[src/rtl/alu_pkg.sv]
// rtl/alu_pkg.sv - ALU control codes, opcodes and decode-stage types shared with alu
package alu_pkg;
  localparam int CTR_W = 6;

  localparam logic [CTR_W-1:0] ALU_NOP  = 6'd0;
  localparam logic [CTR_W-1:0] ALU_ADD  = 6'd1;
  localparam logic [CTR_W-1:0] ALU_SUB  = 6'd2;
  localparam logic [CTR_W-1:0] ALU_SLL  = 6'd3;
  localparam logic [CTR_W-1:0] ALU_SRL  = 6'd4;
  localparam logic [CTR_W-1:0] ALU_SLTU = 6'd5;
  localparam logic [CTR_W-1:0] ALU_XOR  = 6'd6;
  localparam logic [CTR_W-1:0] ALU_OR   = 6'd7;
  localparam logic [CTR_W-1:0] ALU_AND  = 6'd8;
  localparam logic [CTR_W-1:0] ALU_ADDI = 6'd9;
  localparam logic [CTR_W-1:0] ALU_XORI = 6'd10;
  localparam logic [CTR_W-1:0] ALU_ORI  = 6'd11;
  localparam logic [CTR_W-1:0] ALU_ANDI = 6'd12;
  localparam logic [CTR_W-1:0] ALU_SLLI = 6'd13;
  localparam logic [CTR_W-1:0] ALU_SRLI = 6'd14;
  localparam logic [CTR_W-1:0] ALU_LW   = 6'd15;
  localparam logic [CTR_W-1:0] ALU_SW   = 6'd16;
  localparam logic [CTR_W-1:0] ALU_BEQ  = 6'd17;
  localparam logic [CTR_W-1:0] ALU_LUI  = 6'd18;

  localparam logic [6:0] OP_R      = 7'b0110011;
  localparam logic [6:0] OP_I      = 7'b0010011;
  localparam logic [6:0] OP_LOAD   = 7'b0000011;
  localparam logic [6:0] OP_STORE  = 7'b0100011;
  localparam logic [6:0] OP_BRANCH = 7'b1100011;
  localparam logic [6:0] OP_LUI    = 7'b0110111;

  typedef enum logic [1:0] {IMM_RS2, IMM_I, IMM_SHAMT, IMM_ZERO} imm_sel_t;

  typedef struct packed {
    logic [CTR_W-1:0] alu_ctr;
    logic [31:0]      data1;
    logic [31:0]      data2;
    logic [31:0]      instr;
    logic             illegal;
  } entry_t;

  // Stores keep rs2 as data2: the address immediate is rebuilt from instr by the ALU.
  function automatic imm_sel_t imm_sel_of(input logic [CTR_W-1:0] c);
    if ((c >= ALU_ADDI && c <= ALU_ANDI) || c == ALU_LW) return IMM_I;
    if (c == ALU_SLLI || c == ALU_SRLI)                   return IMM_SHAMT;
    if ((c >= ALU_ADD && c <= ALU_AND) || c == ALU_SW || c == ALU_BEQ) return IMM_RS2;
    return IMM_ZERO;
  endfunction
endpackage

[src/rtl/alu_ctr_comb.sv]
// rtl/alu_ctr_comb.sv - combinational opcode/funct3/funct7 decode into ALU control code
module alu_ctr_comb
  import alu_pkg::*;
(
  input  logic [31:0]      instr,
  output logic [CTR_W-1:0] alu_ctr,
  output imm_sel_t         imm_sel,
  output logic             illegal
);
  logic [6:0] opcode;
  logic [2:0] funct3;
  logic [6:0] funct7;
  logic       unused_fields;

  assign opcode        = instr[6:0];
  assign funct3        = instr[14:12];
  assign funct7        = instr[31:25];
  assign unused_fields = ^{instr[24:15], instr[11:7]};

  always_comb begin
    alu_ctr = ALU_NOP;
    case (opcode)
      OP_R: begin
        if (funct7 == 7'b0000000) begin
          case (funct3)
            3'b000:  alu_ctr = ALU_ADD;
            3'b001:  alu_ctr = ALU_SLL;
            3'b101:  alu_ctr = ALU_SRL;
            3'b011:  alu_ctr = ALU_SLTU;
            3'b100:  alu_ctr = ALU_XOR;
            3'b110:  alu_ctr = ALU_OR;
            3'b111:  alu_ctr = ALU_AND;
            default: alu_ctr = ALU_NOP;
          endcase
        end else if (funct7 == 7'b0100000 && funct3 == 3'b000) begin
          alu_ctr = ALU_SUB;
        end
      end
      OP_I: begin
        case (funct3)
          3'b000:  alu_ctr = ALU_ADDI;
          3'b100:  alu_ctr = ALU_XORI;
          3'b110:  alu_ctr = ALU_ORI;
          3'b111:  alu_ctr = ALU_ANDI;
          3'b001:  alu_ctr = (funct7 == 7'b0) ? ALU_SLLI : ALU_NOP;
          3'b101:  alu_ctr = (funct7 == 7'b0) ? ALU_SRLI : ALU_NOP;
          default: alu_ctr = ALU_NOP;
        endcase
      end
      OP_LOAD:   if (funct3 == 3'b010) alu_ctr = ALU_LW;
      OP_STORE:  if (funct3 == 3'b010) alu_ctr = ALU_SW;
      OP_BRANCH: if (funct3 == 3'b000) alu_ctr = ALU_BEQ;
      OP_LUI:    alu_ctr = ALU_LUI;
      default:   alu_ctr = ALU_NOP;
    endcase
  end

  assign imm_sel = imm_sel_of(alu_ctr);
  assign illegal = (alu_ctr == ALU_NOP);
endmodule

[src/rtl/alu_ctr_decode.sv]
// rtl/alu_ctr_decode.sv - decode/issue stage with registered output and one-entry skid buffer
module alu_ctr_decode
  import alu_pkg::*;
(
  input  logic             clk,
  input  logic             rst_n,
  input  logic             flush,
  input  logic             in_valid,
  output logic             in_ready,
  input  logic [31:0]      in_instr,
  input  logic [31:0]      in_rs1_data,
  input  logic [31:0]      in_rs2_data,
  output logic             out_valid,
  input  logic             out_ready,
  output logic [CTR_W-1:0] out_alu_ctr,
  output logic [31:0]      out_data1,
  output logic [31:0]      out_data2,
  output logic [31:0]      out_instr,
  output logic             out_illegal
);
  logic [CTR_W-1:0] dec_ctr;
  imm_sel_t         dec_sel;
  logic             dec_illegal;
  entry_t           dec, out_q, skid_q;
  logic             skid_valid;
  logic             accept, fire;

  alu_ctr_comb u_comb (
    .instr   (in_instr),
    .alu_ctr (dec_ctr),
    .imm_sel (dec_sel),
    .illegal (dec_illegal)
  );

  always_comb begin
    dec         = '0;
    dec.alu_ctr = dec_ctr;
    dec.data1   = in_rs1_data;
    dec.instr   = in_instr;
    dec.illegal = dec_illegal;
    case (dec_sel)
      IMM_I:     dec.data2 = {{20{in_instr[31]}}, in_instr[31:20]};
      IMM_SHAMT: dec.data2 = {27'd0, in_instr[24:20]};
      IMM_RS2:   dec.data2 = in_rs2_data;
      default:   dec.data2 = 32'd0;
    endcase
  end

  assign accept = in_valid & in_ready;
  assign fire   = out_valid & out_ready;

  // in_ready can only be high with the skid empty, so a skid drain never meets an accept.
  always_ff @(posedge clk or negedge rst_n) begin
    if (!rst_n) begin
      out_valid  <= 1'b0;
      skid_valid <= 1'b0;
      in_ready   <= 1'b1;
      out_q      <= '0;
      skid_q     <= '0;
    end else if (flush) begin
      out_valid  <= 1'b0;
      skid_valid <= 1'b0;
      in_ready   <= 1'b1;
    end else if (accept && (!out_valid || fire)) begin
      out_q     <= dec;
      out_valid <= 1'b1;
    end else if (accept) begin
      skid_q     <= dec;
      skid_valid <= 1'b1;
      in_ready   <= 1'b0;
    end else if (fire) begin
      if (skid_valid) begin
        out_q      <= skid_q;
        skid_valid <= 1'b0;
        in_ready   <= 1'b1;
      end else begin
        out_valid <= 1'b0;
      end
    end
  end

  assign out_alu_ctr = out_q.alu_ctr;
  assign out_data1   = out_q.data1;
  assign out_data2   = out_q.data2;
  assign out_instr   = out_q.instr;
  assign out_illegal = out_q.illegal;
endmodule

[config.mk]
export PLATFORM = ihp-sg13g2
export DESIGN_NAME = alu_ctr_decode
export DESIGN_NICKNAME = d
export VERILOG_FILES = /design/src/rtl/alu_pkg.sv /design/src/rtl/alu_ctr_comb.sv /design/src/rtl/alu_ctr_decode.sv
export SDC_FILE = /design/constraint.sdc
export NUM_CORES = 1
export LEC_CHECK = 0
export BUFFER_PORTS_ARGS = -buffer_cell sg13g2_buf_2
export CORE_MARGIN = 18
export CORE_UTILIZATION = 55
export DETAILED_ROUTE_END_ITERATION = 6
export HOLD_SLACK_MARGIN = 0.05
export PLACE_DENSITY = 0.81
export SKIP_CTS_REPAIR_TIMING = 1
export SYNTH_ARGS = -nofsm -noshare
export SYNTH_HDL_FRONTEND = slang
export SYNTH_SLANG_ARGS = --single-unit
[constraint.sdc]
create_clock -name clk -period 4.37 [get_ports clk]
set_input_delay 0.2185 -clock clk [delete_from_list [all_inputs] [get_ports clk]]
set_output_delay 0.2185 -clock clk [all_outputs]
set_load 0.005 [all_outputs]
# Yosys cells after proc, flatten, opt, wreduce, memory -nomap -nowiden
# Index checks and enable logic that the tools add are counted.
# Widths: inputs -> output; s select.
[totals] inputBits=101 regBits=209
[op_classes] n_lt_le_gt_ge=4 n_mux=41 n_bitwise=4 n_reduce_logical=24 n_eq_ne=25
[ops] cell="$mux 103" count=4
[ops] cell="$pmux 32 s3" count=1
[ops] cell="$pmux 6 s6" count=2
[ops] cell="$eq 7x6->1 const B" count=4
[ops] cell="$pmux 4 s7" count=1
[ops] cell="$mux 1" count=20
[ops] cell="$eq 6x4->1 const B" count=3
[ops] cell="$mux 2" count=7
[ops] cell="$eq 3x3->1 const B" count=4
[ops] cell="$eq 6x5->1 const B" count=2
[ops] cell="$le 6x4->1 const B" count=2
[ops] cell="$mux 4" count=3
[ops] cell="$mux 5" count=2
[ops] cell="$reduce_and 3->1" count=3
[ops] cell="$reduce_bool 3->1" count=3
[ops] cell="$eq 7x2->1 const B" count=1
[ops] cell="$eq 7x5->1 const B" count=1
[ops] cell="$eq 7x7->1 const B" count=1
[ops] cell="$logic_not 7->1" count=1
[ops] cell="$eq 3x2->1 const B" count=2
[ops] cell="$ge 6x1->1 const B" count=1
[ops] cell="$ge 6x4->1 const B" count=1
[ops] cell="$logic_not 6->1" count=1
[ops] cell="$mux 6" count=1
[ops] cell="16 further kinds" count=27

# Logic depth before layout (Yosys ltp)
# Gate-level depths: netlist (run 1).
[depth] depth_word=18 depth_mapped=12 mapped_depth_nobuf=8

# Cells and area by module
# A second synthesis (run 1) with hierarchy kept.
[hier_totals] cells_unflattened=811 hier_area_um2=18648.1
[modules_own_cells] mod="alu_ctr_decode" area_per_inst_um2=17815.4 instances=1 cells_per_inst=729 seq_area_each_um2=10238.7
[modules_own_cells] mod="alu_ctr_comb" area_per_inst_um2=832.7 instances=1 cells_per_inst=82 seq_area_each_um2=0.0

# Worst setup path before layout (run 1)
# OpenSTA, ideal clock, no wires.
[synth_path] kind="input-to-reg" start="input port in_instr[31]" end="register skid_q[35] in the netlist's numbering" arrival_ps=1544 setup_slack_ps=2698 cell_stages=12 path_cell_list="buf_8 nor4_2 nand2_1 nor4_2 a221oi_1 buf_4 and4_2 a221oi_1 buf_8 buf_16 a22oi_1 o21ai_1"
[synth_between] elab_chain_cells=17 word_cells_on_any_way=39 cone_classes="4 x order compare; 8 x eq/ne; 18 x mux; 9 x reduce/logical"
[synth_rtl] element="from (decl)" line="alu_ctr_decode.sv:10" text="input logic [31:0] in_instr,"
[synth_rtl] element="$eq 7x6->1" line="alu_ctr_comb.sv:35" text="end else if (funct7 == 7'b0100000 && funct3 == 3'b000) begin"
[synth_rtl] element="$logic_and 1x1->1" line="alu_ctr_comb.sv:35"
[synth_rtl] element="$mux 2" line="alu_ctr_comb.sv:35"
[synth_rtl] element="$mux 6" line="alu_ctr_comb.sv:24" text="if (funct7 == 7'b0000000) begin"
[synth_rtl] element="$pmux 6 s6 *" line="alu_ctr_comb.sv:22" text="case (opcode)"
[synth_rtl] element="$ge 6x1->1 or $le 6x4->1 (tied branches)" line="alu_pkg.sv:46" text="if ((c >= ALU_ADD && c <= ALU_AND) || c == ALU_SW || c == ALU_BEQ) return IMM_RS2;"
[synth_rtl] element="$logic_and 1x1->1" line="alu_pkg.sv:46"
[synth_rtl] element="$logic_or 1x1->1 (2 in a row)" line="alu_pkg.sv:46"
[synth_rtl] element="$mux 1 (2 in a row)" line="alu_pkg.sv:46"
[synth_rtl] element="$mux 1" line="alu_pkg.sv:45" text="if (c == ALU_SLLI || c == ALU_SRLI) return IMM_SHAMT;"
[synth_rtl] element="$mux 2" line="alu_pkg.sv:47" text="return IMM_ZERO;"
[synth_rtl] element="$mux 2" line="alu_pkg.sv:46"
[synth_rtl] element="$mux 2 *" line="alu_pkg.sv:45"
[synth_rtl] element="$eq 2x2->1 (tied with other cells)" line="alu_ctr_decode.sv:41" text="case (dec_sel)"
[synth_rtl] element="$pmux 32 s3 *" line="alu_ctr_decode.sv:41"
[synth_rtl] element="to (signal assigned)" line="alu_ctr_decode.sv:59" text="skid_q <= '0;"
[synth_rtl] element="to (signal assigned)" line="alu_ctr_decode.sv:68" text="skid_q <= dec;"
[synth_rtl] element="to (decl)" line="alu_ctr_decode.sv:24" text="entry_t dec, out_q, skid_q;"
# Every way passes the cells marked *; elsewhere a longest branch is shown, timed or not. The select of a mux whose other input is x is not followed.
# A chain may end at the register's enable or synchronous reset.

# Final worst setup path (run 1)
[layout_path] start="input port in_instr[13]" end="register out_q, in the netlist out_data2[23]"
[layout_between] elab_chain_cells=18 word_cells_on_any_way=48 cone_classes="4 x order compare; 14 x eq/ne; 21 x mux; 9 x reduce/logical"
[layout_rtl] element="branches (longest 4 deep; another with $pmux 4 s7)"
[layout_rtl] element="$pmux 6 s6 *" line="alu_ctr_comb.sv:22"
[layout_rtl] element="$ge 6x1->1 or $le 6x4->1 (tied branches)" line="alu_pkg.sv:46"
[layout_rtl] element="$logic_and 1x1->1" line="alu_pkg.sv:46"
[layout_rtl] element="$logic_or 1x1->1 (2 in a row)" line="alu_pkg.sv:46"
[layout_rtl] element="$mux 1 (2 in a row)" line="alu_pkg.sv:46"
[layout_rtl] element="$mux 1" line="alu_pkg.sv:45"
[layout_rtl] element="$mux 2" line="alu_pkg.sv:47"
[layout_rtl] element="$mux 2" line="alu_pkg.sv:46"
[layout_rtl] element="$mux 2 *" line="alu_pkg.sv:45"
[layout_rtl] element="$eq 2x2->1 (tied with other cells)" line="alu_ctr_decode.sv:41"
[layout_rtl] element="$pmux 32 s3 *" line="alu_ctr_decode.sv:41"
[layout_rtl] element="$mux 103 *" line="alu_ctr_decode.sv:64" text="end else if (accept && (!out_valid || fire)) begin"
[layout_rtl] element="to (signal assigned)" line="alu_ctr_decode.sv:73" text="out_q <= skid_q;"
[layout_rtl] element="to (decl)" line="alu_ctr_decode.sv:24"
# Every way passes the cells marked *. The select of a mux whose other input is x is not followed.

==> results of run 1 <==
-- worst max-delay path: stages --
cell and delay, ns:
buf_2 0.08, buf_1 0.17, inv_1 0.11, nand3_1 0.06
o21ai_1 0.06, a221oi_1 0.36, nand3_1 0.18, a221oi_1 0.48
buf_1 0.24, buf_1 0.18, buf_1 0.26, nand2_1 0.13
a22oi_1 0.11
-- sequential cells by signal, indices dropped and copies added (netlist names) --
register / count
out_data2: 32
skid_valid: 1
out_illegal: 1
out_alu_ctr: 5
out_valid: 1
skid_q: 102
out_data1: 32
out_instr: 32
in_ready: 1
-- power by group through the flow --
| stage | Sequential [mW] | Clock (mW) | Combinational, mW |
|---|---|---|---|
| global route | 3.35 | 1.62 | 0.738 |
| floorplan | 3.30 | 0 | 0.344 |
| CTS | 3.32 | 1.55 | 0.669 |
| finish | 3.32 | 1.55 | 0.662 |
| global placement | 3.32 | 0 | 0.646 |
| detailed placement | 3.34 | 0 | 0.665 |
-- per-layer routing --
layer   track usage  wire [um]
Metal2       0.2596      18930
Metal3       0.1604      15850
Metal4   0.00009735       1067
Metal5            0          1
-- cell usage after synthesis, types with 2 or more instances --
cell | instances | share of area
dfrbpq_1 | 207 | 0.59
nand3b_1 | 2 | 0.0015
and2_1 | 64 | 0.034
a21oi_1 | 80 | 0.042
nor4_1 | 3 | 0.0019
nor4_2 | 2 | 0.0025
o21ai_1 | 118 | 0.062
nand2b_1 | 3 | 0.0016
nand3_1 | 8 | 0.0042
a22oi_1 | 67 | 0.042
buf_2 | 9 | 0.0047
mux2_2 | 3 | 0.0035
nor3_1 | 5 | 0.0026
a21oi_2 | 4 | 0.0034
nor2_1 | 24 | 0.010
or4_1 | 3 | 0.0025
buf_4 | 5 | 0.0042
nand2_2 | 13 | 0.0082
mux2_1 | 64 | 0.067
inv_1 | 31 | 0.0098
a221oi_1 | 2 | 0.0017
nand4_1 | 6 | 0.0038
nor2b_1 | 6 | 0.0032
buf_1 | 61 | 0.026
a21o_1 | 5 | 0.0037
buf_8 | 4 | 0.0055
nand2_1 | 126 | 0.053
-- logic make-up (layout without fill, tap and decap cells) --
| kind of cell | after synthesis | in the layout | share of synthesized area |
|---|---|---|---|
| AND/OR/NAND/NOR | 271 | 271 | 0.1332 |
| AO/OA/AOI/OAI | 276 | 276 | 0.1547 |
| multiplexers | 67 | 67 | 0.07067 |
| XOR/XNOR | 2 | 2 | 0.001680 |
| buffers and inverters | 111 | 391 | 0.05240 |
| flip-flops | 207 | 207 | 0.5869 |
| other | 1 | 1 | 0.0004201 |
-- metrics by stage --
step / util / cell area [sq um] / std cells
2_1_floorplan: - / 17280 / 935
4_1_cts: 0.6731 / 20670 / 1215
6_report: 0.6731 / 20670 / 1215
3_5_place_dp: 0.6277 / 19280 / 1181
5_1_grt: 0.6731 / 20670 / 1215
3_3_place_gp: 0.6277 / 19280 / 1181
-- path summary, 6_finish.rpt --
| path | to | slack (ns) | depth (start not counted) |
|---|---|---|---|
| min in group asynchronous | skid_q[51] | 0.16 | 1 |
| max in group asynchronous | skid_q[73] | 2.86 | 6 |
| worst max register to register | out_instr[22] | 2.28 | 10 |
| worst min register to register | out_instr[26] | 0.28 | 2 |
| worst min-delay path | skid_q[59] | 0.09 | 3 |
| worst max-delay path | out_data2[23] | 1.86 | 13 |
-- final cells by class --
type,instances,area [sq um],share of cell area
clock buffer,33,1388,0.06714
clock inverter,1,5.443,0.0002633
inverter,31,168.7,0.008162
multi-input combinational,616,6227,0.3012
sequential,207,10140,0.4905
tie,1,7.258,0.0003511
timing repair buffer,326,2736,0.1324
==> metrics.md, run 1 <==
| Metric | Value |
|---|---|
| FILL cells | `1447` |
| Post-DR wirelength/cell | `roughly 30 um` |
| Crit path required time | `about 4.5 ns` |
| Leakage power | `just under 800 nW` |
| Peak VDD IR | `approximately 3200 uV` |
| Fmax | `approximately 400 MHz` |
| Mean Syn Cell Area | `18.48 sq um` |
| Slew Limit Fails | `0` |
| Count of cell types in the netlist | `37` |
| Clk root buf | `buf_8` |
| Nets | `1315` |
| Share of layout cells above drive strength 1 | `0.2156` |
| Max-fanout violation count | `0` |
| Placer congestion estimate | `~0.52` |
| Int Pwr | `roughly 4.5 mW` |
| Core area | `around 31000 sq um` |
| Port bufs | `between 200 and 250` |
| Sequential share of power | `0.600` |
| Count of final setup violators | `0` |
| Clock skew | `about 0.005 ns` |
| Hold Fails Final Rpt | `0` |
| Wire length of the first global-routing pass | `approximately 55 mm` |
| Largest net degree at the start of global routing | `9` |
| Initial antenna violation count | `0` |
| Synthesized Nets | `~1.0k` |
| Top FF cell, synth | `dfrbpq_1` |
| Worst rel slew slack | `0.7849` |
| Maxcap violations | `0` |
| DP Wirelength | `28.24 mm` |
| Combinational power share | `0.120` |
| CTS tree | `built` |
| Drt pass-1 iters | `5` |
| DR vias | `a little under 8k` |
| CP Capture Type | `flip-flop` |
| Clk sinks | `slightly above 200` |
| ANT cells | `0` |
| Worst hold margin | `roughly 0.089 ns` |
| Commonest cells after routing, fill and taps aside | `207 x dfrbpq_1, 204 x buf_2, 126 x nand2_1` |
| Crit-path max FO | `8` |
| Sequential element share of the synthesized area | `0.5869` |
| 1st-iter DRT viols | `approximately 540` |
| Number of routed nets with antenna violations | `0` |
| Vias per cell | `~6.4` |
| Core Rows | `46` |
| Worst r2r src | `out_valid` |
| Pwr Total | `between 5 and 6 mW` |
| Cells after Synth | `935` |
| Global route total overflow | `0` |
| H-tree Lvls | `2` |
| Fin worst setup slack | `between 1.5 and 2 ns` |
| DR DRC count | `0` |
| CP Data Arrival Time | `around 2.7 ns` |
| Top-Level Pins | `a little over 200` |
| Syn-to-layout area delta | `19.63%` |
| Worst-margin pin slew | `0.5393 ns` |
| Clk slew on worst S/H paths | `0.03 ns` |
| Nature of the critical path startpoint | `primary input` |
| Gr usage total | `0.1024` |
| Clock power share | `0.280` |
| RSZ-0062 raised after global routing | `no` |
| Initial Utilization | `0.5626` |
| Hold Path Class | `primary input to flip-flop` |
| Ys Warns | `1` |
| Wirelength, routed | `35.85 mm` |
| Num CTS Buffers | `31` |
| Setup TNS | `0 ns` |
| Later-pin clock latency in the skew report | `0.30 ns` |
| Clock Tree Buf Depth | `3` |
| Commonest non-fill, non-tap cell in the layout | `dfrbpq_1` |
| Seq cells post-synth | `207` |
| Status | `complete, no violations` |
| Die width | `213.3 um` |
| Switch Pwr | `~1 mW` |
| Mapped Area | `approximately 17000 sq um` |
| Full die area | `roughly 45000 sq um` |
| Sw Ratio | `0.1843` |
| Crit. Startpoint | `in_instr[13]` |
| Dpl ws | `approximately 1.6 ns` |
| Pwr dens | `between 200 and 300 nW/um^2` |
| Crit path kind | `primary input to flip-flop` |
| Crit share post-route | `0.5733` |
| Hold Crit Start | `in_rs2_data[26]` |
| Tapcells | `0` |
| Tmin final | `approximately 2.5 ns` |
| Vias in the first global route | `7887` |
| Die H | `213.3 um` |
No activity file was read; power rests on OpenSTA's default activity.
==> run 2: changes to the inputs <==
clock period = 2.56 ns   (was 4.37 ns; I/O delays follow)
==> metrics.md, run 2 (synthesis gave the netlist of run 1 again) <==
| Metric | Value |
|---|---|
| Status | `complete, no violations` |
| ANT cells | `0 (unchanged)` |
| Metal3 WL | `15.97 mm (+0.79%)` |
| Placer congestion estimate | `0.5137 (-1.2%)` |
| Pwr dens | `433.2 nW/um^2 (+62%)` |
| CP Capture Type | `flip-flop` |
| Fin worst setup slack | `0.1996 ns (-1.665 ns)` |
| Crit path cell chain | `dlygate4sd3_1 > buf_2 > nor4_2 > nand2_1 > nor4_2 > a221oi_1 > nand3_1 > nand3_1 > a21oi_2 > buf_1 > a22oi_1` |
| Max-fanout violation count | `0 (unchanged)` |
| Hold Fails Final Rpt | `0 (unchanged)` |
| Core Rows | `46 (unchanged)` |
| Core area | `30710 sq um (unchanged)` |
| DR DRC count | `0 (unchanged)` |
| Clock skew | `0.005734 ns (+0.0007296 ns)` |
| Number of routed nets with antenna violations | `0 (unchanged)` |
| Top reg by flops | `skid_q` |
| Metal2 wire length | `20.85 mm (+10%)` |
| Die H | `213.3 um (unchanged)` |
| Commonest non-fill, non-tap cell in the layout | `buf_2` |
| Clk slew on worst S/H paths | `0.03 ns (about the same)` |
| Gr usage total | `0.1030 (+0.0006641)` |
| DP Wirelength | `28.23 mm (about the same)` |
| Crit path required time | `2.73 ns (-1.80 ns)` |
| Num CTS Buffers | `31 (unchanged)` |
| Worst rel slew slack | `0.7960 (+0.01110)` |
| Fmax | `~420 MHz` |
| Tmin final | `approximately 2.4 ns` |
| Die width | `213.3 um (unchanged)` |
| Largest register FFs | `102 (unchanged)` |
| Crit path kind | `primary input to flip-flop` |
| Hold Path Class | `primary input to flip-flop` |
| Drt pass-1 iters | `5 (unchanged)` |
| Vias per cell | `6.189 (-3.1%)` |
| Full die area | `45480 sq um (unchanged)` |
| H-tree Lvls | `2 (unchanged)` |
| 1st-iter DRT viols | `393 (-27%)` |
| Dpl ws | `0.3189 ns (-1.297 ns)` |
| Worst-margin pin slew | `0.5115 ns (-0.02782 ns)` |
| Crit share post-route | `0.9220` |
| Clock Tree Buf Depth | `3 (unchanged)` |
| Initial antenna violation count | `0 (unchanged)` |
| Count of final setup violators | `0 (unchanged)` |
| Later-pin clock latency in the skew report | `0.30 ns (about the same)` |
| CP peak stage delay | `0.37 ns (-0.11 ns)` |
| WL Metal4 | `1.114 mm (+4.4%)` |
| Port bufs | `204 (unchanged)` |
| Wire length of the first global-routing pass | `54.81 mm (about the same)` |
| Slew Limit Fails | `0 (unchanged)` |
| Initial Utilization | `0.5626 (unchanged)` |
| Crit-path max FO | `8 (unchanged)` |
| CP Data Arrival Time | `2.53 ns (-0.14 ns)` |
| CTS tree | `built` |
| Clk root buf | `buf_8` |
| Commonest cells after routing, fill and taps aside | `210 x buf_2, 207 x dfrbpq_1, 132 x buf_1` |
| Top-Level Pins | `206 (unchanged)` |
| Leakage power | `730.2 nW (-5.9%)` |
| Post-DR wirelength/cell | `29.10 um (-1.4%)` |
| Setup TNS | `0 ns (unchanged)` |
| Syn-to-layout area delta | `27.27%` |
| Wirelength, routed | `37.94 mm (+5.9%)` |
| Vias in the first global route | `7916 (+0.37%)` |
| Tapcells | `0 (unchanged)` |
| Largest net degree at the start of global routing | `9 (unchanged)` |
| CP max-delay cell | `dlygate4sd3_1` |
| DR vias | `8071 (+4.0%)` |
| Nature of the critical path startpoint | `primary input` |
| Global route total overflow | `0 (unchanged)` |
| RSZ-0062 raised after global routing | `no` |
| Clk sinks | `207 (unchanged)` |
| Share of layout cells above drive strength 1 | `0.2055 (-0.01012)` |
| Maxcap violations | `0 (unchanged)` |
| Peak VDD IR | `6661 uV (+110%)` |
| Nets | `1404 (+6.8%)` |
-- run 2: critical path, delay by kind of cell --
family          cells  cell delay [ns]
compound gates      3             0.62
buf+inv             3             0.72
simple gates        5             1.05
-- run 2: final timing paths --
| check | startpoint | to | slack [ns] | cells after the start |
|---|---|---|---|---|
| max in group asynchronous | rst_n | out_data1[1] | 1.68 | 4 |
| hold / removal | in_rs2_data[1] | skid_q[34] | 0.08 | 3 |
| setup / recovery | in_instr[27] | out_data2[28] | 0.20 | 11 |
| min in group asynchronous | rst_n | out_data2[18] | 0.25 | 2 |
| setup reg to reg | out_valid | out_data1[1] | 0.68 | 10 |
| hold reg to reg | out_instr[27] | out_instr[27] | 0.28 | 2 |
-- run 2: per-layer routing --
layer | up-vias | global-route usage | part of all wire
Metal1 | 4135 | - | -
Metal2 | 3760 | 0.2595 | 0.55
Metal3 | 174 | 0.1619 | 0.42
Metal4 | 2 | 0.001266 | 0.029
Metal5 | - | 0 | 0.00018
-- run 2: cell type report --
| type | instances | area [sq um] |
|---|---|---|
| repair buffers | 415 | 4055 |
| inverters | 31 | 168.7 |
| fillers | 1304 | 8722 |
| multi-input cells | 616 | 6227 |
| clock buffers | 33 | 1388 |
| flip-flops and latches | 207 | 10140 |
| clock inverters | 1 | 5.443 |
| tie cells | 1 | 7.258 |
-- run 2: where the power goes --
part	total, mW	switching [mW]	internal (mW)
Combinational	1.22	0.585	0.637
Clock	2.63	0.903	1.72
Sequential	5.68	0.273	5.41
Total	9.53	1.76	7.77
-- run 2: per-stage QoR --
stage / total power [mW] / instances / area, sq um / utilization / hold slack (ns)
final: 9.528 / 1304 / 21990 / 0.7160 / 0.07760
after global routing: 9.837 / 1304 / 21990 / 0.7160 / 0.05525
after CTS: 9.468 / 1231 / 20800 / 0.6772 / -0.02117
after detailed placement: 6.842 / 1197 / 19410 / 0.6319 / 0.2755
after global placement: 6.783 / 1197 / 19410 / 0.6319 / 0.2700
after floorplan: 6.224 / 935 / 17280 / - / 0.2250
==> run 3: changes to the inputs <==
REMOVE_ABC_BUFFERS = 1   (was default)
==> metrics.md, run 3 (synthesis gave the netlist of run 1 again) <==
| Metric | Value |
|---|---|
| Status | `complete, no violations` |
| Clock Tree Buf Depth | `3 (unchanged)` |
| WL Metal4 | `1.267 mm (+14%)` |
| Crit path required time | `2.72 ns (about the same)` |
| Die width | `213.3 um (unchanged)` |
| Vias per cell | `6.370 (+2.9%)` |
| Nets | `1404 (unchanged)` |
| Initial antenna violation count | `0 (unchanged)` |
| Int Pwr | `7.769 mW (about the same)` |
| Pwr dens | `434.2 nW/um^2 (+0.22%)` |
| Gr usage total | `0.1027 (-0.0003856)` |
| Crit path kind | `primary input to flip-flop` |
| CP Capture Type | `flip-flop` |
| Top reg by flops | `skid_q` |
| GR Util Metal3 | `0.1671 (+0.005242)` |
| Die H | `213.3 um (unchanged)` |
| CP top delay family | `buffers and inverters` |
| RSZ-0062 raised after global routing | `no` |
| Worst-margin pin slew | `0.4053 ns (-0.1062 ns)` |
| Top-Level Pins | `206 (unchanged)` |
| Reg2Reg Depth | `10 (unchanged)` |
| FF-to-FF setup slack | `0.84 ns (+0.16 ns)` |
| Worst rel slew slack | `0.8384 (+0.04236)` |
| Clk slew on worst S/H paths | `0.03 ns (about the same)` |
| H-tree Lvls | `2 (unchanged)` |
| Post-DR wirelength/cell | `30.28 um (+4.1%)` |
| Worst r2r src | `out_valid` |
| Leakage power | `738.3 nW (+1.1%)` |
| Largest register FFs | `102 (unchanged)` |
| CP max-delay cell | `dlygate4sd3_1` |
| Later-pin clock latency in the skew report | `0.30 ns (about the same)` |
| CP Data Arrival Time | `2.45 ns (-0.08 ns)` |
| Hold Fails Final Rpt | `0 (unchanged)` |
| Vias in the first global route | `8033 (+1.5%)` |
| Sequential share of power | `0.595 (about the same)` |
| ANT cells | `0 (unchanged)` |
| Count of final setup violators | `0 (unchanged)` |
| Number of routed nets with antenna violations | `0 (unchanged)` |
| Drt pass-1 iters | `5 (unchanged)` |
| CP peak stage delay | `0.38 ns (about the same)` |
| Port bufs | `204 (unchanged)` |
| Largest net degree at the start of global routing | `9 (unchanged)` |
| Clock skew | `0.007147 ns (+0.001413 ns)` |
| Tmin final | `2.288 ns (-0.07206 ns)` |
| Peak VDD IR | `11820 uV (+77%)` |
| Slew Limit Fails | `0 (unchanged)` |
| Clk sinks | `207 (unchanged)` |
| Crit-path max FO | `8 (unchanged)` |
| DP Wirelength | `28.32 mm (+0.32%)` |
| Crit path cell chain | `dlygate4sd3_1 > buf_2 > nor4_2 > nand2_1 > nor4_2 > a221oi_1 > and4_2 > a221oi_1 > buf_2 > buf_1 > a22oi_1 > o21ai_1` |
| Full die area | `45480 sq um (unchanged)` |
| Placer congestion estimate | `0.5466 (+6.4%)` |
| Worst R2R End | `out_data1[13]` |
| Hold Crit Start | `in_instr[22]` |
| Critical path buffers and inverters | `4 (+1)` |
| Wire length of the first global-routing pass | `55.24 mm (+0.78%)` |
| Busiest grt layer | `Metal2` |
| CTS tree | `built` |
| Wirelength, routed | `39.48 mm (+4.1%)` |
| 1st-iter DRT viols | `547 (+39%)` |
| Grt Metal2 use | `0.2523 (-0.007204)` |
| DR DRC count | `0 (unchanged)` |
| Syn-to-layout area delta | `27.52%` |
| Nature of the critical path startpoint | `primary input` |
| Share of layout cells above drive strength 1 | `0.2078 (+0.002301)` |
| Commonest cells after routing, fill and taps aside | `211 x buf_2, 207 x dfrbpq_1, 127 x buf_1` |
| Num CTS Buffers | `31 (unchanged)` |
| Commonest non-fill, non-tap cell in the layout | `buf_2` |
| Core Rows | `46 (unchanged)` |
| Metal2 wire length | `21.35 mm (+2.4%)` |
| Hold Path Class | `primary input to flip-flop` |
| DR vias | `8307 (+2.9%)` |
| Finished Layout Cells | `1304 (unchanged)` |
| Maxcap violations | `0 (unchanged)` |
| Sw Ratio | `0.1879 (+0.003040)` |
| Switch Pwr | `1.798 mW (+2.1%)` |
| Fmax | `437.0 MHz (+3.1%)` |
| Placed insts | `1195 (-0.17%)` |
| Initial Utilization | `0.5626 (unchanged)` |
| Metal3 WL | `16.87 mm (+5.6%)` |
| Clock power share | `0.276 (about the same)` |
| Hold Crit Depth | `2 (-1)` |
| Routing usage on Metal4 | `0 (-0.001266)` |
| Core area | `30710 sq um (unchanged)` |
| Util after Layout | `0.7175 (+0.001417)` |
| Clk root buf | `buf_8` |
| Worst Hold Path EP | `skid_q[23]` |
| Max-fanout violation count | `0 (unchanged)` |
| Crit share post-route | `0.8939 (-0.02815)` |
| Combinational power share | `0.130 (+0.002)` |
| Global route total overflow | `0 (unchanged)` |
| Tapcells | `0 (unchanged)` |
[run 3: cell types whose count changed in the layout (fill, tap and decap cells not counted)]
cell	change
dlygate4sd3_1	+2
buf_2	+1
buf_1	-5
buf_8	+1
buf_4	+1
[run 3: metrics by stage]
step	TNS (ns)	worst slack, ns	hold WS (ns)	power (mW)	area, sq um
after floorplan	-115.61	-0.8019	0.1807	6.218	16540
after global placement	0	0.5245	0.2706	6.790	19420
after detailed placement	0	0.4213	0.2755	6.843	19420
after CTS	0	0.7314	-0.01668	9.472	20810
after global routing	0	0.1343	0.05207	9.872	22040
final	0	0.2716	0.06607	9.568	22040
[run 3: power groups by stage]
| stage | combinational, mW | sequential, mW | clock (mW) |
|---|---|---|---|
| floorplan | 0.582 | 5.64 | 0 |
| global placement | 1.11 | 5.68 | 0 |
| detailed placement | 1.14 | 5.70 | 0 |
| CTS | 1.15 | 5.68 | 2.65 |
| finish | 1.24 | 5.69 | 2.64 |
| global route | 1.37 | 5.74 | 2.76 |
[run 3: routing by layer]
metal	vias up	part of all wire
Metal1	4151	-
Metal2	3903	0.54
Metal3	253	0.43
Metal4	0	0.032
Metal5	-	0
[run 3: layout make-up]
cell class	count	area [sq um]
Inverter	31	168.7
Clock buffer	33	1388
Fill cell	1250	8678
Tie cell	1	7.258
Clock inverter	1	5.443
Multi-Input combinational cell	616	6227
Sequential cell	207	10140
Timing Repair Buffer	415	4099
[run 3: worst reg2reg max path, stage delays in order, from the launching register on]
cell and delay [ns]:
dfrbpq_1 0.23, inv_1 0.07, nor2_1 0.07, nor2_1 0.22, buf_2 0.20, buf_1 0.17, buf_2 0.14, buf_1 0.17
and2_1 0.12, a21oi_1 0.04, o21ai_1 0.15
[run 3: worst max-delay path by stage]
| stage | start | to | slack, ns | cells after the start |
|---|---|---|---|---|
| after floorplan | out_valid | skid_q[0] | -0.80 | 3 |
| after global placement | in_instr[31] | skid_q[47] | 0.52 | 11 |
| after detailed placement | in_instr[31] | skid_q[49] | 0.42 | 11 |
| after CTS | in_instr[31] | skid_q[34] | 0.73 | 11 |
| after global routing | in_instr[29] | skid_q[49] | 0.13 | 12 |
| final | in_instr[29] | skid_q[34] | 0.27 | 12 |
